`src/rtl/prog_loader_if.sv`:
```
// Byte-stream and instruction-memory write signals of the program loader.
// Byte handshake: a byte moves on a rising CLK edge where BYTE_VALID and BYTE_READY are both 1.
interface prog_loader_if;
    logic        LOAD_REQ;
    logic [7:0]  BYTE_IN;
    logic        BYTE_VALID;
    logic        BYTE_READY;
    logic        IM_WE;
    logic [15:0] IM_WADDR;
    logic [25:0] IM_WDATA;
    logic        CPU_START;
    logic        DONE;
    logic        ERR;
    logic [2:0]  DBG_STATE;

    modport master (
        output LOAD_REQ, BYTE_IN, BYTE_VALID,
        input  BYTE_READY, IM_WE, IM_WADDR, IM_WDATA, CPU_START, DONE, ERR, DBG_STATE
    );

    modport slave (
        input  LOAD_REQ, BYTE_IN, BYTE_VALID,
        output BYTE_READY, IM_WE, IM_WADDR, IM_WDATA, CPU_START, DONE, ERR, DBG_STATE
    );
endinterface

```
`src/rtl/prog_loader.sv`:
```
// Serial program loader: header word count, 26-bit big-endian words written to
// instruction memory, XOR checksum gate before releasing the CPU.
module prog_loader #(
    parameter int MAX_WORDS = 1024
) (
    input  logic         CLK,
    input  logic         RST_N,
    prog_loader_if.slave bus
);

    typedef enum logic [2:0] {
        IDLE, HDR_HI, HDR_LO, WORD, WRITE, CHK, DONE_S, ERR_S
    } state_t;

    localparam logic [16:0] MAX_N = 17'(MAX_WORDS);

    state_t      r_state;
    state_t      w_next;
    logic [7:0]  r_n_hi;
    logic [15:0] r_count;
    logic [15:0] r_idx;
    logic [17:0] r_word;
    logic [1:0]  r_bcnt;
    logic [7:0]  r_xor;
    logic [15:0] r_waddr;
    logic [25:0] r_wdata;

    logic        w_ready;
    logic        w_acc;
    logic        w_restart;
    logic [15:0] w_n;
    logic [15:0] w_idx_inc;

    assign w_ready   = (r_state == HDR_HI) || (r_state == HDR_LO) ||
                       (r_state == WORD)   || (r_state == CHK);
    assign w_acc     = bus.BYTE_VALID && w_ready;
    assign w_restart = bus.LOAD_REQ &&
                       ((r_state == IDLE) || (r_state == DONE_S) || (r_state == ERR_S));
    assign w_n       = {r_n_hi, bus.BYTE_IN};
    assign w_idx_inc = r_idx + 16'd1;

    always_ff @(posedge CLK or negedge RST_N) begin
        if (!RST_N) r_state <= IDLE;
        else        r_state <= w_next;
    end

    always_comb begin
        w_next = r_state;
        case (r_state)
            IDLE, DONE_S, ERR_S: if (bus.LOAD_REQ) w_next = HDR_HI;
            HDR_HI: if (w_acc) w_next = HDR_LO;
            HDR_LO: if (w_acc) begin
                if ({1'b0, w_n} > MAX_N) w_next = ERR_S;
                else if (w_n == 16'd0)   w_next = CHK;
                else                     w_next = WORD;
            end
            // Only bits [25:24] of a word may be set, so the leading byte must be 0..3.
            WORD: if (w_acc) begin
                if ((r_bcnt == 2'd0) && (bus.BYTE_IN[7:2] != 6'd0)) w_next = ERR_S;
                else if (r_bcnt == 2'd3)                             w_next = WRITE;
            end
            WRITE:  w_next = (w_idx_inc == r_count) ? CHK : WORD;
            CHK: if (w_acc) w_next = (bus.BYTE_IN == r_xor) ? DONE_S : ERR_S;
            default: w_next = IDLE;
        endcase
    end

    always_ff @(posedge CLK or negedge RST_N) begin
        if (!RST_N) begin
            r_n_hi  <= 8'd0;
            r_count <= 16'd0;
            r_idx   <= 16'd0;
            r_word  <= 18'd0;
            r_bcnt  <= 2'd0;
            r_xor   <= 8'd0;
            r_waddr <= 16'd0;
            r_wdata <= 26'd0;
        end else begin
            if (w_restart) begin
                r_idx  <= 16'd0;
                r_xor  <= 8'd0;
                r_bcnt <= 2'd0;
            end
            // The checksum byte itself is compared, not folded in.
            if (w_acc && (r_state != CHK)) r_xor <= r_xor ^ bus.BYTE_IN;
            if (w_acc && (r_state == HDR_HI)) r_n_hi <= bus.BYTE_IN;
            if (w_acc && (r_state == HDR_LO)) r_count <= w_n;
            if (w_acc && (r_state == WORD)) begin
                r_word <= {r_word[9:0], bus.BYTE_IN};
                r_bcnt <= r_bcnt + 2'd1;
                if (r_bcnt == 2'd3) begin
                    r_waddr <= r_idx;
                    r_wdata <= {r_word, bus.BYTE_IN};
                end
            end
            if (r_state == WRITE) r_idx <= w_idx_inc;
        end
    end

    assign bus.BYTE_READY = w_ready;
    assign bus.IM_WE      = (r_state == WRITE);
    assign bus.IM_WADDR   = r_waddr;
    assign bus.IM_WDATA   = r_wdata;
    assign bus.DONE       = (r_state == DONE_S);
    assign bus.ERR        = (r_state == ERR_S);
    assign bus.CPU_START  = (r_state == DONE_S);
    assign bus.DBG_STATE  = r_state;

endmodule

```
`src/flat_wrapper.sv`:
```
// flat-port wrapper written by rule: the top's interface ports become plain ports
module prog_loader_flat 
#(
    parameter int MAX_WORDS = 1024
)
  (CLK, RST_N, bus_LOAD_REQ, bus_BYTE_IN, bus_BYTE_VALID, bus_BYTE_READY, bus_IM_WE, bus_IM_WADDR, bus_IM_WDATA, bus_CPU_START, bus_DONE, bus_ERR, bus_DBG_STATE);
  prog_loader_if bus_i ();
  input  logic CLK;
  input  logic RST_N;
  input wire logic [$bits(bus_i.LOAD_REQ)-1:0] bus_LOAD_REQ;
  input wire logic [$bits(bus_i.BYTE_IN)-1:0] bus_BYTE_IN;
  input wire logic [$bits(bus_i.BYTE_VALID)-1:0] bus_BYTE_VALID;
  output wire logic [$bits(bus_i.BYTE_READY)-1:0] bus_BYTE_READY;
  output wire logic [$bits(bus_i.IM_WE)-1:0] bus_IM_WE;
  output wire logic [$bits(bus_i.IM_WADDR)-1:0] bus_IM_WADDR;
  output wire logic [$bits(bus_i.IM_WDATA)-1:0] bus_IM_WDATA;
  output wire logic [$bits(bus_i.CPU_START)-1:0] bus_CPU_START;
  output wire logic [$bits(bus_i.DONE)-1:0] bus_DONE;
  output wire logic [$bits(bus_i.ERR)-1:0] bus_ERR;
  output wire logic [$bits(bus_i.DBG_STATE)-1:0] bus_DBG_STATE;
  assign bus_i.LOAD_REQ = bus_LOAD_REQ;
  assign bus_i.BYTE_IN = bus_BYTE_IN;
  assign bus_i.BYTE_VALID = bus_BYTE_VALID;
  assign bus_BYTE_READY = bus_i.BYTE_READY;
  assign bus_IM_WE = bus_i.IM_WE;
  assign bus_IM_WADDR = bus_i.IM_WADDR;
  assign bus_IM_WDATA = bus_i.IM_WDATA;
  assign bus_CPU_START = bus_i.CPU_START;
  assign bus_DONE = bus_i.DONE;
  assign bus_ERR = bus_i.ERR;
  assign bus_DBG_STATE = bus_i.DBG_STATE;
  prog_loader #(.MAX_WORDS(MAX_WORDS)) u_core (.CLK(CLK), .RST_N(RST_N), .bus(bus_i));
endmodule
```
`config.mk`:
```
export PLATFORM = asap7
export DESIGN_NAME = prog_loader_flat
export DESIGN_NICKNAME = d
export VERILOG_FILES = /design/src/rtl/prog_loader_if.sv /design/src/rtl/prog_loader.sv /design/src/flat_wrapper.sv
export SDC_FILE = /design/constraint.sdc
export NUM_CORES = 1
export LEC_CHECK = 0
export ABC_AREA = 1
export CELL_PAD_IN_SITES_DETAIL_PLACEMENT = 2
export CELL_PAD_IN_SITES_GLOBAL_PLACEMENT = 2
export CORE_AREA = 3 3 17 18.6
export CORNER = TC
export DETAILED_ROUTE_END_ITERATION = 7
export DIE_AREA = 0 0 20 21.6
export DONT_BUFFER_PORTS = 1
export PLACE_DENSITY_LB_ADDON = 0.15
export SLEW_MARGIN = 0
export SYNTH_ARGS = -nofsm -noshare
export SYNTH_HDL_FRONTEND = slang
export SYNTH_SLANG_ARGS = --single-unit
```
`constraint.sdc`:
```
# times in ps, capacitances in fF
create_clock -name CLK -period 453 [get_ports CLK]
set_clock_uncertainty 5 [all_clocks]
set_input_delay 45.3 -clock CLK [delete_from_list [all_inputs] [get_ports CLK]]
set_output_delay 45.3 -clock CLK [all_outputs]
set_load 0.5 [all_outputs]
```
`asap7_excerpts/config.mk`:
```
# Excerpt of asap7/config.mk
# The design's config.mk overrides what is set with ?=.
export DONT_USE_CELLS          = *x1p*_ASAP7* *xp*_ASAP7*
export DONT_USE_CELLS          += SDF* ICG*
export MIN_ROUTING_LAYER       ?= M2
export MIN_CLK_ROUTING_LAYER   ?= M4
export MAX_ROUTING_LAYER       ?= M7
```
`asap7_excerpts/tech.lef`:
```
# Excerpt of asap7/lef/asap7_tech_1x_201209.lef
LAYER M1
  TYPE ROUTING ;
  DIRECTION VERTICAL ;
  PITCH 0.036 ;
  WIDTH 0.018 ;
END M1
LAYER M2
  TYPE ROUTING ;
  DIRECTION HORIZONTAL ;
  WIDTH 0.018 ;
  PITCH 0.045 0.036 ;
END M2
LAYER M3
  TYPE ROUTING ;
  DIRECTION VERTICAL ;
  PITCH 0.036 ;
  WIDTH 0.018 ;
END M3
LAYER M4
  TYPE ROUTING ;
  DIRECTION HORIZONTAL ;
  PITCH 0.048 ;
  WIDTH 0.024 ;
END M4
LAYER M5
  TYPE ROUTING ;
  DIRECTION VERTICAL ;
  PITCH 0.048 ;
  WIDTH 0.024 ;
END M5
LAYER M6
  TYPE ROUTING ;
  DIRECTION HORIZONTAL ;
  PITCH 0.064 ;
  WIDTH 0.032 ;
END M6
LAYER M7
  TYPE ROUTING ;
  DIRECTION VERTICAL ;
  PITCH 0.064 ;
  WIDTH 0.032 ;
  TYPE ROUTING ;
  DIRECTION VERTICAL ;
END M7
# Excerpt of asap7/lef/asap7sc7p5t_28_R_1x_220121a.lef
SITE asap7sc7p5t
  CLASS CORE ;
  SIZE 0.054 BY 0.270 ;
END asap7sc7p5t
```
`asap7_excerpts/setRC.tcl`:
```
# Excerpt of asap7/setRC.tcl
# kohm/um and fF/um, for estimates until the routed wires are extracted.
set_layer_rc -layer M2 -resistance 4.62311E-02 -capacitance 1.84542E-01
set_layer_rc -layer M3 -resistance 3.63251E-02 -capacitance 1.53955E-01
set_layer_rc -layer M4 -resistance 2.03083E-02 -capacitance 1.89434E-01
set_layer_rc -layer M5 -resistance 1.93005E-02 -capacitance 1.71593E-01
set_layer_rc -layer M6 -resistance 1.18619E-02 -capacitance 1.76146E-01
set_layer_rc -layer M7 -resistance 1.25311E-02 -capacitance 1.47030E-01
set_wire_rc -signal -resistance 3.23151E-02 -capacitance 1.73323E-01
set_wire_rc -clock -resistance 5.13971E-02 -capacitance 1.44549E-01
```
`asap7_excerpts/cells.lib`:
```
/* Excerpt of the cell library that the flow read, with its values unchanged. It holds, for a
   selection of cell families, the type with the most instances after synthesis (run 1). It also
   covers part of the worst setup path after synthesis (run 1). Some of that path's arcs have their
   delay table, in full. Where several tables fit an arc's edges, the slowest sets its delay; tables
   that set no delay on this path are left out. The other tables are samples, cut to their first
   index points. Units and nominal conditions, the same in each file, are given once. Everything
   else is left out. */
/* asap7/lib/NLDM/asap7sc7p5t_AO_RVT_TT_nldm_211120.lib.gz */
library (asap7sc7p5t_AO_RVT_TT_nldm_211120) {
  delay_model : table_lookup;
  capacitive_load_unit (1,ff);
  leakage_power_unit : "1pW";
  time_unit : "1ps";
  voltage_unit : "1V";
  nom_temperature : 25;
  nom_voltage : 0.7;
  operating_conditions (PVT_0P7V_25C) {
    process : 1;
    temperature : 25;
    voltage : 0.7;
  }
  lu_table_template (delay_template_7x7_x1) {
    variable_1 : input_net_transition;
    variable_2 : total_output_net_capacitance;
  }
  cell (AO21x1_ASAP7_75t_R) {
    area : 0.08748;
    leakage_power () {
      value : 121.333;
    }
    pin (Y) {
      direction : output;
      function : "(A1 * A2) + (B)";
    }
    pin (A1) {
      direction : input;
      capacitance : 0.556025;
    }
    pin (A2) {
      direction : input;
      capacitance : 0.57002;
    }
    pin (B) {
      direction : input;
      capacitance : 0.570737;
    }
  }
  cell (AO22x2_ASAP7_75t_R) {
    area : 0.1458;
    pin (Y) {
      direction : output;
      function : "(A1 * A2) + (B1 * B2)";
      timing () {
        related_pin : "B1";
        timing_sense : positive_unate;
        timing_type : combinational;
        when : "(!A1 * A2 * B2)";
        cell_fall (delay_template_7x7_x1) {
          index_1 ("5, 10, 20, 40, 80, 160, 320");
          index_2 ("1.44, 2.88, 5.76, 11.52, 23.04, 46.08, 92.16");
          values ( \
            "26.075, 29.6046, 35.3945, 45.5473, 64.6496, 102.234, 177.153", \
            "27.6212, 31.1223, 36.8891, 47.0587, 66.1307, 103.716, 178.652", \
            "30.5679, 34.0833, 39.8921, 50.0502, 69.1624, 106.754, 181.677", \
            "37.2346, 40.7668, 46.4842, 56.6535, 75.8342, 113.368, 188.313", \
            "47.1087, 50.7805, 56.744, 67.0725, 86.2154, 123.825, 198.741", \
            "60.7316, 64.7755, 71.0233, 81.4097, 100.723, 138.477, 213.394", \
            "79.4971, 84.0362, 90.7997, 101.474, 120.797, 158.448, 233.59" \
          );
        }
      }
    }
    pin (A1) {
      direction : input;
      capacitance : 0.510194;
    }
    pin (A2) {
      direction : input;
      capacitance : 0.558678;
    }
    pin (B1) {
      direction : input;
      capacitance : 0.546109;
    }
    pin (B2) {
      direction : input;
      capacitance : 0.584891;
    }
  }
}
/* asap7/lib/NLDM/asap7sc7p5t_INVBUF_RVT_TT_nldm_220122.lib.gz */
library (asap7sc7p5t_INVBUF_RVT_TT_nldm_211120) {
  cell (INVx1_ASAP7_75t_R) {
    area : 0.04374;
    leakage_power () {
      value : 51.1588;
    }
    pin (Y) {
      direction : output;
      function : "!A";
    }
    pin (A) {
      direction : input;
      capacitance : 0.619928;
    }
  }
}
/* asap7/lib/NLDM/asap7sc7p5t_SEQ_RVT_TT_nldm_220123.lib */
library (asap7sc7p5t_SEQ_RVT_TT_nldm_220123) {
  power_lut_template (passive_power_template_7x1) {
    variable_1 : input_transition_time;
  }
  cell (DFFASRHQNx1_ASAP7_75t_R) {
    area : 0.37908;
    leakage_power () {
      value : 288.555;
    }
    pin (QN) {
      direction : output;
      function : "IQN";
    }
    pin (CLK) {
      direction : input;
      capacitance : 0.462899;
      internal_power () {
        when : "(!D * !RESETN * !SETN * !QN)";
        rise_power (passive_power_template_7x1) {
          index_1 ("5, 10, 20");
          values ( \
            "0.267014, 0.264108, 0.259228" \
          );
        }
      }
    }
    pin (D) {
      direction : input;
      capacitance : 0.561679;
    }
    pin (RESETN) {
      direction : input;
      capacitance : 0.73979;
    }
    pin (SETN) {
      direction : input;
      capacitance : 1.07945;
    }
    ff (IQN,IQNN) {
      clear : "!SETN";
      clocked_on : "CLK";
      next_state : "!D";
      preset : "!RESETN";
    }
  }
}
/* asap7/lib/NLDM/asap7sc7p5t_SIMPLE_RVT_TT_nldm_211120.lib.gz */
library (asap7sc7p5t_SIMPLE_RVT_TT_nldm_211120) {
  lu_table_template (delay_template_7x7_x1) {
    variable_1 : input_net_transition;
    variable_2 : total_output_net_capacitance;
  }
  cell (NOR2x1_ASAP7_75t_R) {
    area : 0.08748;
    leakage_power () {
      value : 82.0628;
    }
    pin (Y) {
      direction : output;
      function : "(!A * !B)";
      timing () {
        related_pin : "B";
        timing_sense : negative_unate;
        timing_type : combinational;
        cell_fall (delay_template_7x7_x1) {
          index_1 ("5, 10, 20, 40, 80, 160, 320");
          index_2 ("0.72, 1.44, 2.88, 5.76, 11.52, 23.04, 46.08");
          values ( \
            "7.43746, 9.9339, 14.7059, 24.0768, 42.7838, 80.1094, 154.764", \
            "9.06089, 11.5417, 16.4448, 25.7787, 44.5342, 81.8424, 156.466", \
            "11.6821, 14.8341, 19.867, 29.299, 48.0189, 85.2409, 159.968", \
            "15.2783, 19.5744, 26.2043, 36.3938, 55.0684, 92.5107, 166.811", \
            "20.1884, 25.9605, 35.1044, 48.7026, 69.7167, 107.044, 181.205", \
            "26.9752, 34.8514, 47.2917, 66.0905, 94.0984, 135.964, 210.14", \
            "36.3657, 47.0843, 63.6853, 89.4632, 127.108, 184.665, 268.804" \
          );
        }
      }
    }
    pin (A) {
      direction : input;
      capacitance : 1.00136;
    }
    pin (B) {
      direction : input;
      capacitance : 1.01718;
    }
  }
}
```
# [The excerpt's cells in the synthesized netlist (run 1)]
[synth_cells_by_type] cell_type="DFFASRHQNx1" n=113 total_area_um2=42.836
[synth_cells_by_type] cell_type="INVx1" n=104 total_area_um2=4.549
[synth_cells_by_type] cell_type="NOR2x1" n=95 total_area_um2=8.311
[synth_cells_by_type] cell_type="AO21x1" n=80 total_area_um2=6.998
[synth_cells_by_type] cell_type="AO22x2" n=1 total_area_um2=0.146
[synth_cells_by_type] cell_type="types not in the excerpt (34)" n=241 total_area_um2=27.556
[synth_cells_by_type] cell_type="all cells" n=634 total_area_um2=90.396

# [Cell delays on the worst setup path before layout (run 1)]
# OpenSTA, ideal clock, no wires.
[synth_launch] path_kind="register -> register" launch_clock_arrival_ps=0.0
[synth_arcs] cell_type="DFFASRHQNx1" arc="CLK to QN" edges="rise to fall" in_slew_ps=0.0 fanout=5 output_load_fF=3.14 arc_delay_ps=66.7
[synth_arcs] cell_type="INVx2" arc="A to Y" edges="fall to rise" in_slew_ps=39.8 fanout=2 output_load_fF=3.36 arc_delay_ps=21.3
[synth_arcs] cell_type="NOR2x1" arc="B to Y" edges="rise to fall" in_slew_ps=24.6 fanout=3 output_load_fF=1.73 arc_delay_ps=17.0
[synth_arcs] cell_type="AO21x1" arc="B to Y" edges="fall to fall" in_slew_ps=24.7 fanout=1 output_load_fF=1.20 arc_delay_ps=27.7
[synth_arcs] cell_type="BUFx6f" arc="A to Y" edges="fall to fall" in_slew_ps=13.2 fanout=3 output_load_fF=2.08 arc_delay_ps=18.2
[synth_arcs] cell_type="OR3x2" arc="A to Y" edges="fall to fall" in_slew_ps=7.1 fanout=3 output_load_fF=3.13 arc_delay_ps=37.9
[synth_arcs] cell_type="NAND2x2" arc="B to Y" edges="fall to rise" in_slew_ps=20.4 fanout=4 output_load_fF=4.89 arc_delay_ps=21.2
[synth_arcs] cell_type="INVx3" arc="A to Y" edges="rise to fall" in_slew_ps=29.0 fanout=5 output_load_fF=2.26 arc_delay_ps=11.3
[synth_arcs] cell_type="AO22x2" arc="B1 to Y" edges="fall to fall" in_slew_ps=12.0 fanout=1 output_load_fF=1.20 arc_delay_ps=27.6
[synth_arcs] cell_type="BUFx6f" arc="A to Y" edges="fall to fall" in_slew_ps=10.9 fanout=6 output_load_fF=5.32 arc_delay_ps=19.9
[synth_arcs] cell_type="AND2x2" arc="B to Y" edges="fall to fall" in_slew_ps=10.7 fanout=1 output_load_fF=1.13 arc_delay_ps=20.3
[synth_arcs] cell_type="AOI21x1" arc="B to Y" edges="fall to rise" in_slew_ps=9.9 fanout=1 output_load_fF=0.56 arc_delay_ps=11.1
[synth_capture] arrival_time_ps=300.1 t_required_ps=424.9 setup_slack_ps=124.8

==> results of run 1 <==
==> through the flow <==
step / setup slack, ps / instances / total power, mW / utilization (%) / hold slack, ps
floorplan: 125 / 746 / 0.852 / - / 19.1
global placement: 74.5 / 830 / 0.876 / 45.5 / 27.1
detailed placement: 72.5 / 830 / 0.886 / 45.5 / 26.8
CTS: 70.9 / 891 / 1.25 / 49.4 / 1.26
global route: 37.0 / 893 / 1.28 / 49.5 / 1.06
finish: 45.3 / 893 / 1.24 / 49.5 / 4.93
==> final cells by class <==
class                           instances  area [um^2]
Sequential cell                       113         42.8
Tap cell                              112         3.27
Clock buffer                           18         3.54
Tie cell                              113         4.94
Multi-Input combinational cell        377         39.3
Fill cell                            1366          106
Inverter                              109         4.93
Timing Repair Buffer                   37         2.95
Clock inverter                         14         2.52
==> critical path: cells and delay by family, from the launching register on <==
kind                   cells  cell delay (ps)
and+or+nand+nor            4              118
AOI/OAI and AO/OA          1               22
DFF                        1               91
buffers and inverters      3               89
==> sequential cells by signal, summed over array words and instances, names as in the netlist <==
| name | cells |
|---|---|
| u_core.r_count | 16 |
| u_core.r_bcnt | 2 |
| u_core.r_word | 18 |
| u_core.bus.IM_WDATA | 26 |
| u_core.r_idx | 16 |
| u_core.r_n_hi | 8 |
| u_core.r_xor | 8 |
| u_core.bus.DBG_STATE | 3 |
| u_core.bus.IM_WADDR | 16 |
==> per-layer routing <==
layer	wire [um]	GRT usage (%)	vias to the layer above
M7	0	0	-
M6	0	0	0
M5	40	1.27	0
M4	184	2.41	46
M3	1080	12.8	231
M2	831	12.7	3426
M1	-	-	2175
==> cells by family (layout without fill, tap and decap cells) <==
family | count (synthesis) | in the layout | share of synthesized area [%]
flip-flops | 113 | 113 | 47.4
buffers and inverters | 143 | 178 | 9.08
AO/OA/AOI/OAI | 164 | 164 | 18.7
AND/OR/NAND/NOR | 195 | 195 | 21.5
XOR/XNOR | 18 | 18 | 3.21
other | 1 | 113 | 0.0484
==> worst paths after layout <==
check	from	endpoint	slack, ps	cells after the start
worst max-delay path	u_core.bus.DBG_STATE[2]	u_core.bus.IM_WADDR[14]	45	8
worst min-delay path	bus_BYTE_IN[1]	u_core.r_n_hi[1]	5	3
worst max register to register	u_core.bus.DBG_STATE[2]	u_core.bus.IM_WADDR[14]	45	8
worst min register to register	u_core.r_word[7]	u_core.r_word[15]	55	1
max in group asynchronous	RST_N	u_core.r_idx[15]	309	5
min in group asynchronous	RST_N	u_core.r_idx[5]	12	4
==> synthesized netlist by cell type <==
cell         count  share of area, %
TIEHIx1          1             0.048
NOR3x2           1              0.32
NOR3x1           5              0.89
INVx4            1             0.097
AND2x2          12               1.2
INVx3            1             0.081
OAI21x1         26               3.4
AND3x1          11               1.1
BUFx6f           6              0.97
INVx5            1              0.11
NAND2x1         36               3.5
XOR2x2          10               1.8
NOR2x2           6              0.97
OAI22x1          2              0.32
XNOR2x1          1              0.19
OR3x2            1              0.11
OR5x1            2              0.26
OR4x1            2              0.23
NOR2x1          95               9.2
AOI22x1          1              0.16
DFFASRHQNx1    113                47
OR3x1            3              0.29
AO22x1           8               1.2
BUFx2           21               1.7
AO21x1          80               7.7
AOI211x1         1              0.19
NAND3x1         14               2.5
INVx1          104               5.0
OA21x2          10               1.1
XNOR2x2          7               1.2
AND4x1           1              0.11
AO32x1          15               1.9
BUFx12f          1              0.29
INVx2            2              0.13
AOI21x1         20               2.6
BUFx3            3              0.29
BUFx4f           3              0.39
NAND2x2          6              0.97
AO22x2           1              0.16
==> power groups by stage <==
stage | logic [mW] | registers, mW | clock network (mW)
6_report | 0.433 | 0.470 | 0.334
5_1_grt | 0.461 | 0.477 | 0.346
4_1_cts | 0.438 | 0.470 | 0.337
3_5_place_dp | 0.410 | 0.476 | 0
3_3_place_gp | 0.403 | 0.473 | 0
2_1_floorplan | 0.398 | 0.454 | 0
==> insert_results.sql, run 1 <==
INSERT INTO impl_metrics (metric_group, metric, value, unit) VALUES
('outcome', 'run_status', 'completed', ''),
('die', 'fp.dieArea', '432', 'um^2'),
('layout', 'fin_area', '104', 'um^2'),
('routing', 'detailroute.via_count', '5878', ''),
('sta', 'finalSetupTns', '0', 'ps'),
('min_path', 'worst_hold_check_path_type', 'in2reg', ''),
('placed_design', 'post_detailed_placement_half_perimeter_wirelength', '1.51', 'mm'),
('die', 'chipHeight', '21.6', 'um'),
('sta', 'maxClockFrequency', '2450', 'MHz'),
('synthesis', 'syn_avg_cell_area', '0.143', 'um^2'),
('power_and_ir_drop', 'power.switching', '479', 'uW'),
('synthesis', 'post_synth_instance_area', '90.4', 'um^2'),
('sta', 'final.min_clock_period', '408', 'ps'),
('routing', 'wl', '2.13', 'mm'),
('clocking', 'clock_path_buffers', '2', ''),
('routing', 'detailedRoute.firstPassIterationCount', '4', ''),
('clocking', 'tritoncts.num_buffers', '17', ''),
('power_and_ir_drop', 'total_leakage_power', '66.1', 'nW'),
('synthesis', 'synth.yosys.seq_area_share', '47.4', '%'),
('clocking', 'tritoncts', 'done', ''),
('clocking', 'ctsHtreeMaxLevel', '4', ''),
('die', 'floorplan.rows', '56', ''),
('synthesis', 'yosys_cell_types', '39', ''),
('die', 'core_box_area', '211', 'um^2'),
('power_and_ir_drop', 'intPower', '758', 'uW'),
('routing', 'detail_route.vias_per_cell', '6.58', ''),
('global_route', 'grt_first_pass_wirelength', '3.28', 'mm'),
('routing', 'post-route-drc-count', '0', ''),
('synthesis', 'ys_seq_elements', '113', ''),
('sta', 'setup_viol', '0', ''),
('die', 'num_io_pins', '62', ''),
('synthesis', 'post_synth_inst_count', '634', ''),
('global_route', 'grtUsageTotal', '6.02', '%'),
('global_route', 'first_global_vias', '5785', ''),
('worst_setup_path', 'critical_path_rt', '510', 'ps'),
('worst_setup_path', 'slowest_stage', 'DFFASRHQNx1', ''),
('clocking', 'cts.reportedPaths.clkPinSlew', '16', 'ps'),
('power_and_ir_drop', 'comb_power_share', '35.0', '%'),
('synthesis', 'yosys_warnings', '1', ''),
('power_and_ir_drop', 'power.clock.fraction', '27.0', '%'),
('sta', 'layout_worst_path_cycle_share', '90.0', '%'),
('die', 'start_util', '42.9', '%'),
('flow_run', 'drv.max_cap_violation_count', '0', ''),
('sta', 'rsz0062_at_grt', 'false', ''),
('placed_design', 'global_placer_s_final_weighted_congestion', '0.518', ''),
('worst_setup_path', 'cp_data_arrival_time', '465', 'ps'),
('worst_setup_path', 'setup.worst_path.end_class', 'register', ''),
('layout', 'area_growth_syn_to_layout', '15.4', '%'),
('placed_design', 'postPlaceCellArea', '95.9', 'um^2'),
('power_and_ir_drop', 'power.density_cell_area', '11900', 'nW/um^2'),
('clocking', 'cts_hold_buffers', '29', ''),
('worst_setup_path', 'critPathMaxFanout', '84', ''),
('layout', 'diodes_inserted', '0', ''),
('power_and_ir_drop', 'swShare', '38.7', '%'),
('power_and_ir_drop', 'power.sequential.fraction', '38.0', '%'),
('worst_setup_path', 'worst_setup_path_start_kind', 'register', ''),
('routing', 'drc_marker_count_from_the_first_detailed_route_iteration', '112', ''),
('sta', 'max-slew-margin-rel', '35.6', '%'),
('clocking', 'clkSinkCount', '113', ''),
('routing', 'wire_per_inst', '2.39', 'um'),
('die', 'die_w', '20', 'um'),
('clocking', 'cts_setup_buffers', '0', ''),
('layout', 'layout-drive-gt1-share', '16.4', '%'),
('worst_setup_path', 'crit_path_cell_chain', 'INVx4 > NOR2x2 > AND3x1 > INVx2 > OR3x1 > BUFx6f > NOR2x1 > AO21x1', ''),
('global_route', 'maximum_number_of_pins_on_one_net_before_global_route_repair', '85', ''),
('sta', 'timing.final.max_slew_violations', '0', ''),
('placed_design', 'port-buffer-count', '0', ''),
('power_and_ir_drop', 'ir_worst_vdd', '2780', 'uV'),
('clocking', 'clock-root-buffer', 'BUFx4', ''),
('sta', 'final-hold-violation-count', '0', ''),
('global_route', 'grt.overflow.total', '0', ''),
('worst_setup_path', 'cp_slowest_stage_delay', '91', 'ps'),
('routing', 'postRouteAntennaNets', '0', ''),
('layout', 'nets', '780', ''),
('sta', 'worstMarginPinSlew', '206', 'ps'),
('clocking', 'clk_latency', '87', 'ps'),
('worst_setup_path', 'critical_path_class', 'reg2reg', ''),
('layout', 'mostFrequentLayoutCells', 'DFFASRHQNx1 (113), TIEHIx1 (113), INVx1 (104)', '');
No activity file was read; power rests on OpenSTA's default activity.
==> run 2, diff against run 1 <==
--- a/config.mk
+++ b/config.mk
@@ -8,10 +8,10 @@
 export ABC_AREA = 1
 export CELL_PAD_IN_SITES_DETAIL_PLACEMENT = 2
 export CELL_PAD_IN_SITES_GLOBAL_PLACEMENT = 2
-export CORE_AREA = 3 3 17 18.6
+export CORE_AREA = 3 3 17.5 19.1
 export CORNER = TC
 export DETAILED_ROUTE_END_ITERATION = 7
-export DIE_AREA = 0 0 20 21.6
+export DIE_AREA = 0 0 20.5 22.1
 export DONT_BUFFER_PORTS = 1
 export PLACE_DENSITY_LB_ADDON = 0.15
 export SLEW_MARGIN = 0
==> insert_results.sql, run 2 (synthesized netlist as in run 1, its figures left out) <==
INSERT INTO impl_metrics (metric_group, metric, value, unit) VALUES
('outcome', 'run_status', 'completed', ''),
('power_and_ir_drop', 'report.power.total', '1.23', 'mW'),
('clocking', 'cts_hold_buffers', '30', ''),
('sta', 'rsz0062_at_grt', 'false', ''),
('placed_design', 'post_detailed_placement_half_perimeter_wirelength', '1.56', 'mm'),
('die', 'start_util', '39.9', '%'),
('routing', 'route.m4.wl', '186', 'um'),
('worst_setup_path', 'critical_path.top_delay_family', 'simple AND/OR/NAND/NOR gates', ''),
('worst_setup_path', 'start_of_the_worst_register_to_register_path', 'u_core.bus.DBG_STATE[2]', ''),
('worst_setup_path', 'crit_path_cell_chain', 'INVx4 > NOR2x2 > AND3x1 > INVx2 > OR3x1 > BUFx3 > NAND2x1 > OA21x2', ''),
('routing', 'm3_wire_length', '1.09', 'mm'),
('worst_setup_path', 'setup.worst_path.end_class', 'register', ''),
('sta', 'setup_viol', '0', ''),
('worst_setup_path', 'worstPathBufferInverterCount', '3', ''),
('worst_setup_path', 'cp_data_arrival_time', '446', 'ps'),
('min_path', 'worst_hold_check_path_type', 'in2reg', ''),
('clocking', 'cts_setup_buffers', '0', ''),
('worst_setup_path', 'cp_slowest_stage_delay', '88', 'ps'),
('layout', 'layout-drive-gt1-share', '16.3', '%'),
('worst_setup_path', 'slowest_stage', 'DFFASRHQNx1', ''),
('routing', 'detailroute.via_count', '5921', ''),
('power_and_ir_drop', 'ir_worst_vdd', '2730', 'uV'),
('clocking', 'clk_latency', '84', 'ps'),
('die', 'chipHeight', '22.1', 'um'),
('sta', 'layout_worst_path_cycle_share', '85.6', '%'),
('sta', 'max-slew-margin-rel', '40.9', '%'),
('layout', 'area_growth_syn_to_layout', '15.2', '%'),
('clocking', 'tritoncts', 'done', ''),
('global_route', 'grtUsageTotal', '5.88', '%'),
('clocking', 'tritoncts.num_buffers', '17', ''),
('power_and_ir_drop', 'power.density_cell_area', '11800', 'nW/um^2'),
('clocking', 'clock_path_buffers', '2', ''),
('sta', 'final.min_clock_period', '388', 'ps'),
('worst_setup_path', 'critPathMaxFanout', '51', ''),
('worst_setup_path', 'setup.worst_path.start', 'u_core.bus.DBG_STATE[2]', ''),
('global_route', 'grt_first_pass_wirelength', '3.31', 'mm'),
('worst_setup_path', 'critical_path_class', 'reg2reg', ''),
('layout', 'diodes_inserted', '0', ''),
('die', 'fp.dieArea', '453', 'um^2'),
('placed_design', 'port-buffer-count', '0', ''),
('worst_setup_path', 'reg_to_reg_critical_path_endpoint', 'u_core.bus.IM_WDATA[0]', ''),
('layout', 'mostFrequentLayoutCells', 'DFFASRHQNx1 (113), TIEHIx1 (113), INVx1 (104)', ''),
('routing', 'drc_marker_count_from_the_first_detailed_route_iteration', '174', ''),
('sta', 'maxClockFrequency', '2580', 'MHz'),
('sta', 'hold_ws', '4.69', 'ps'),
('layout', 'fin_area', '104', 'um^2'),
('global_route', 'maximum_number_of_pins_on_one_net_before_global_route_repair', '106', ''),
('die', 'die_w', '20.5', 'um'),
('placed_design', 'global_placer_s_final_weighted_congestion', '0.526', ''),
('routing', 'post-route-drc-count', '0', ''),
('die', 'core_box_area', '227', 'um^2'),
('global_route', 'grt.overflow.total', '0', ''),
('sta', 'final-hold-violation-count', '0', ''),
('flow_run', 'drv.max_cap_violation_count', '0', ''),
('worst_setup_path', 'critPathCapture', 'u_core.bus.IM_WDATA[0]', ''),
('worst_setup_path', 'timing.reg2reg.worst_path_depth', '8', ''),
('routing', 'wl', '2.18', 'mm'),
('routing', 'm2_length', '858', 'um'),
('die', 'floorplan.rows', '58', ''),
('worst_setup_path', 'regToRegSetupSlack', '65', 'ps'),
('worst_setup_path', 'crit_cells', '8', ''),
('routing', 'detail_route.vias_per_cell', '6.61', ''),
('layout', 'finalCoreUtilization', '46.0', '%'),
('routing', 'detailedRoute.firstPassIterationCount', '3', ''),
('clocking', 'clkSinkCount', '113', ''),
('worst_setup_path', 'worst_setup_path_start_kind', 'register', ''),
('layout', 'nets', '779', ''),
('clocking', 'cts.reportedPaths.clkPinSlew', '16', 'ps'),
('sta', 'worstMarginPinSlew', '189', 'ps'),
('layout', 'largest_reg_flops', '26', ''),
('placed_design', 'postPlaceCellArea', '95.9', 'um^2'),
('power_and_ir_drop', 'total_leakage_power', '65.6', 'nW'),
('routing', 'postRouteAntennaNets', '0', ''),
('sta', 'finalSetupTns', '0', 'ps'),
('worst_setup_path', 'critical_path_rt', '512', 'ps'),
('die', 'num_io_pins', '62', ''),
('clocking', 'clock-root-buffer', 'BUFx4', ''),
('routing', 'wire_per_inst', '2.43', 'um'),
('global_route', 'first_global_vias', '5732', ''),
('clocking', 'ctsHtreeMaxLevel', '4', ''),
('sta', 'timing.final.max_slew_violations', '0', '');
[run 2: worst min-delay path by stage]
stage                        start                      end  slack, ps  depth (start not counted)
finish              bus_BYTE_VALID        u_core.r_word[12]          5                          3
floorplan                    RST_N  u_core.bus.DBG_STATE[0]         19                          0
global route        bus_BYTE_IN[2]         u_core.r_n_hi[2]        0.5                          3
global placement             RST_N  u_core.bus.IM_WADDR[15]         27                          0
CTS                 bus_BYTE_VALID        u_core.r_word[12]        0.3                          3
detailed placement           RST_N   u_core.bus.IM_WADDR[9]         28                          0
[run 2: worst min-delay path: stages]
cell and delay [ps]:
AND3x1 16, INVx2 29, OAI21x1 15
[run 2: layout make-up]
class	count	area, um^2
well taps	116	3.38
fillers	1449	122
clock inverters	15	2.57
tie cells	113	4.94
repair buffers	36	2.81
flip-flops and latches	113	42.8
clock buffers	17	3.37
multi-input cells	377	39.3
inverters	109	4.93
[run 2: metal layers]
layer	share of wire, %	global-route usage (%)	vias to the layer above
M2	39	12.9	3480
M3	50	11.9	215
M6	0	0	0
M1	-	-	2173
M4	8.5	2.47	53
M7	0	0	-
M5	2.2	1.37	0
[run 2: report_power, final]
part	switching [mW]	leakage, nW	internal [mW]
clock network	0.154	6.90	0.174
registers	0.0889	17.9	0.381
logic	0.237	40.8	0.195
total	0.480	65.6	0.751
[run 2: through the flow]
step           std cells  setup WS [ps]
6_report             896           65.2
5_1_grt              896           44.6
4_1_cts              896           59.4
3_5_place_dp         834           65.8
3_3_place_gp         834           74.5
2_1_floorplan        746            125
==> run 3, diff against run 2 <==
--- a/config.mk
+++ b/config.mk
@@ -13,8 +13,9 @@
 export DETAILED_ROUTE_END_ITERATION = 7
 export DIE_AREA = 0 0 20.5 22.1
 export DONT_BUFFER_PORTS = 1
-export PLACE_DENSITY_LB_ADDON = 0.15
+export PLACE_DENSITY_LB_ADDON = 0.08
 export SLEW_MARGIN = 0
 export SYNTH_ARGS = -nofsm -noshare
 export SYNTH_HDL_FRONTEND = slang
 export SYNTH_SLANG_ARGS = --single-unit
+export TNS_END_PERCENT = 1
==> insert_results.sql, run 3 (synthesized netlist as in run 1, its figures left out) <==
INSERT INTO impl_metrics (metric_group, metric, value, unit) VALUES
('flow_run', 'drv.max_cap_violation_count', '0', ''),
('clocking', 'ctsHtreeMaxLevel', '4', ''),
('power_and_ir_drop', 'comb_power_share', '35.2', '%'),
('routing', 'detailroute.via_count', '5904', ''),
('sta', 'maxClockFrequency', '2590', 'MHz'),
('die', 'die_w', '20.5', 'um'),
('clocking', 'cts.reportedPaths.clkPinSlew', '16', 'ps'),
('power_and_ir_drop', 'report.power.total', '1.24', 'mW'),
('min_path', 'worst_hold_path.endpoint', 'u_core.r_count[10]', ''),
('clocking', 'cts_hold_buffers', '29', ''),
('worst_setup_path', 'reg_to_reg_critical_path_endpoint', 'u_core.bus.IM_WADDR[12]', ''),
('global_route', 'grt_first_pass_wirelength', '3.35', 'mm'),
('sta', 'rsz0062_at_grt', 'false', ''),
('global_route', 'grtUsageTotal', '5.93', '%'),
('die', 'floorplan.rows', '58', ''),
('placed_design', 'post_detailed_placement_half_perimeter_wirelength', '1.54', 'mm'),
('sta', 'hold_ws', '5.28', 'ps'),
('routing', 'wl', '2.20', 'mm'),
('routing', 'post-route-drc-count', '0', ''),
('die', 'chipHeight', '22.1', 'um'),
('routing', 'route.m4.wl', '185', 'um'),
('sta', 'max-slew-margin-rel', '43.9', '%'),
('routing', 'drc_marker_count_from_the_first_detailed_route_iteration', '145', ''),
('layout', 'largest_reg_flops', '26', ''),
('min_path', 'hold-path-cell-count', '2', ''),
('worst_setup_path', 'timing.reg2reg.worst_path_depth', '8', ''),
('worst_setup_path', 'start_of_the_worst_register_to_register_path', 'u_core.bus.DBG_STATE[2]', ''),
('routing', 'm3_wire_length', '1.05', 'mm'),
('sta', 'post-route-worst-setup-slack', '66.6', 'ps'),
('layout', 'layout-drive-gt1-share', '16.3', '%'),
('clocking', 'tritoncts.num_buffers', '17', ''),
('worst_setup_path', 'critPathMaxFanout', '48', ''),
('sta', 'layout_worst_path_cycle_share', '85.3', '%'),
('clocking', 'clock-root-buffer', 'BUFx4', ''),
('power_and_ir_drop', 'total_leakage_power', '66.2', 'nW'),
('routing', 'm2_length', '918', 'um'),
('worst_setup_path', 'setup.worst_path.start', 'u_core.bus.DBG_STATE[2]', ''),
('placed_design', 'port-buffer-count', '0', ''),
('layout', 'diodes_inserted', '0', ''),
('layout', 'area_growth_syn_to_layout', '14.8', '%'),
('routing', 'detail_route.vias_per_cell', '6.59', ''),
('layout', 'finalCoreUtilization', '45.8', '%'),
('clocking', 'clkSinkCount', '113', ''),
('routing', 'detailedRoute.firstPassIterationCount', '3', ''),
('sta', 'worstMarginPinSlew', '180', 'ps'),
('global_route', 'first_global_vias', '5730', ''),
('die', 'fp.dieArea', '453', 'um^2'),
('power_and_ir_drop', 'power.density_cell_area', '12000', 'nW/um^2'),
('global_route', 'grt.overflow.total', '0', ''),
('placed_design', 'global_placer_s_final_weighted_congestion', '0.524', ''),
('layout', 'nets', '779', ''),
('worst_setup_path', 'setup.worst_path.end_class', 'register', ''),
('routing', 'postRouteAntennaNets', '0', ''),
('die', 'num_io_pins', '62', ''),
('die', 'start_util', '39.9', '%'),
('sta', 'final-hold-violation-count', '0', ''),
('worst_setup_path', 'cp_data_arrival_time', '443', 'ps'),
('worst_setup_path', 'critical_path_rt', '510', 'ps'),
('power_and_ir_drop', 'power.switching', '471', 'uW'),
('min_path', 'hold_path_startpoint', 'bus_BYTE_VALID', ''),
('outcome', 'run_status', 'completed', ''),
('clocking', 'clk_latency', '84', 'ps'),
('sta', 'finalSetupTns', '0', 'ps'),
('worst_setup_path', 'critical_path_class', 'reg2reg', ''),
('sta', 'setup_viol', '0', ''),
('power_and_ir_drop', 'power.sequential.fraction', '37.6', '%'),
('clocking', 'clock_path_buffers', '2', ''),
('worst_setup_path', 'regToRegSetupSlack', '67', 'ps'),
('global_route', 'maximum_number_of_pins_on_one_net_before_global_route_repair', '94', ''),
('power_and_ir_drop', 'power.clock.fraction', '27.2', '%'),
('clocking', 'tritoncts', 'done', ''),
('placed_design', 'pre_cts_slack', '72.2', 'ps'),
('sta', 'final.min_clock_period', '386', 'ps'),
('routing', 'wire_per_inst', '2.46', 'um'),
('die', 'core_box_area', '227', 'um^2'),
('clocking', 'cts_setup_buffers', '0', ''),
('power_and_ir_drop', 'ir_worst_vdd', '3100', 'uV'),
('min_path', 'worst_hold_check_path_type', 'in2reg', ''),
('power_and_ir_drop', 'swShare', '37.9', '%'),
('power_and_ir_drop', 'intPower', '771', 'uW'),
('worst_setup_path', 'worst_setup_path_start_kind', 'register', ''),
('sta', 'timing.final.max_slew_violations', '0', ''),
('layout', 'fillers', '1435', ''),
('layout', 'mostFrequentLayoutCells', 'DFFASRHQNx1 (113), TIEHIx1 (113), INVx1 (104)', '');
-- run 3: changes by cell type in the layout (fill, tap and decap cells not counted), sizes merged --
cell | before | now
CKINVDC | 5 | 2
BUF | 53 | 56
-- run 3: layout make-up --
| cell class | instances | area (um^2) | share of cell area (%) |
|---|---|---|---|
| Sequential cell | 113 | 42.8 | 41.3 |
| Multi-Input combinational cell | 377 | 39.3 | 37.9 |
| Tie cell | 113 | 4.94 | 4.76 |
| Inverter | 109 | 4.93 | 4.75 |
| Clock buffer | 20 | 3.92 | 3.78 |
| Tap cell | 116 | 3.38 | 3.26 |
| Timing Repair Buffer | 36 | 2.89 | 2.78 |
| Clock inverter | 12 | 1.60 | 1.54 |
-- run 3: worst max-delay path: stages (launching register included) --
cell and delay (ps):
DFFASRHQNx1 90, INVx4 24, NOR2x2 18, AND3x1 33, INVx2 29, OR3x1 41, BUFx3 56, NOR2x1 23
AO21x1 21
-- run 3: worst max-delay path by stage --
stage	cells after the start	slack [ps]	endpoint
3_5_place_dp	9	72	u_core.bus.DBG_STATE[2]
4_1_cts	8	70	u_core.bus.IM_WADDR[11]
5_1_grt	8	53	u_core.bus.IM_WADDR[14]
6_report	8	67	u_core.bus.IM_WADDR[12]
3_3_place_gp	9	74	u_core.bus.DBG_STATE[2]
2_1_floorplan	11	125	u_core.bus.DBG_STATE[1]
-- run 3: per-stage QoR --
step | cell area, um^2 | instances
3_5_place_dp | 96.1 | 835
5_1_grt | 104 | 896
4_1_cts | 104 | 896
6_report | 104 | 896
3_3_place_gp | 96.1 | 835
2_1_floorplan | 95.3 | 746
-- run 3: per-layer routing --
layer | vias to the layer above | share of wire, % | global-route usage, %
M1 | 2174 | - | -
M2 | 3459 | 42 | 13.5
M3 | 231 | 48 | 11.6
M4 | 40 | 8.4 | 2.50
M5 | 0 | 2.2 | 1.31
M6 | 0 | 0 | 0
M7 | - | 0 | 0
-- run 3: power by group through the flow --
| stage | clock, mW | sequential, mW | combinational, mW |
|---|---|---|---|
| final | 0.338 | 0.467 | 0.437 |
| after global routing | 0.352 | 0.475 | 0.467 |
| after CTS | 0.342 | 0.469 | 0.443 |
| after detailed placement | 0 | 0.474 | 0.414 |
| after global placement | 0 | 0.472 | 0.407 |
| after floorplan | 0 | 0.454 | 0.398 |
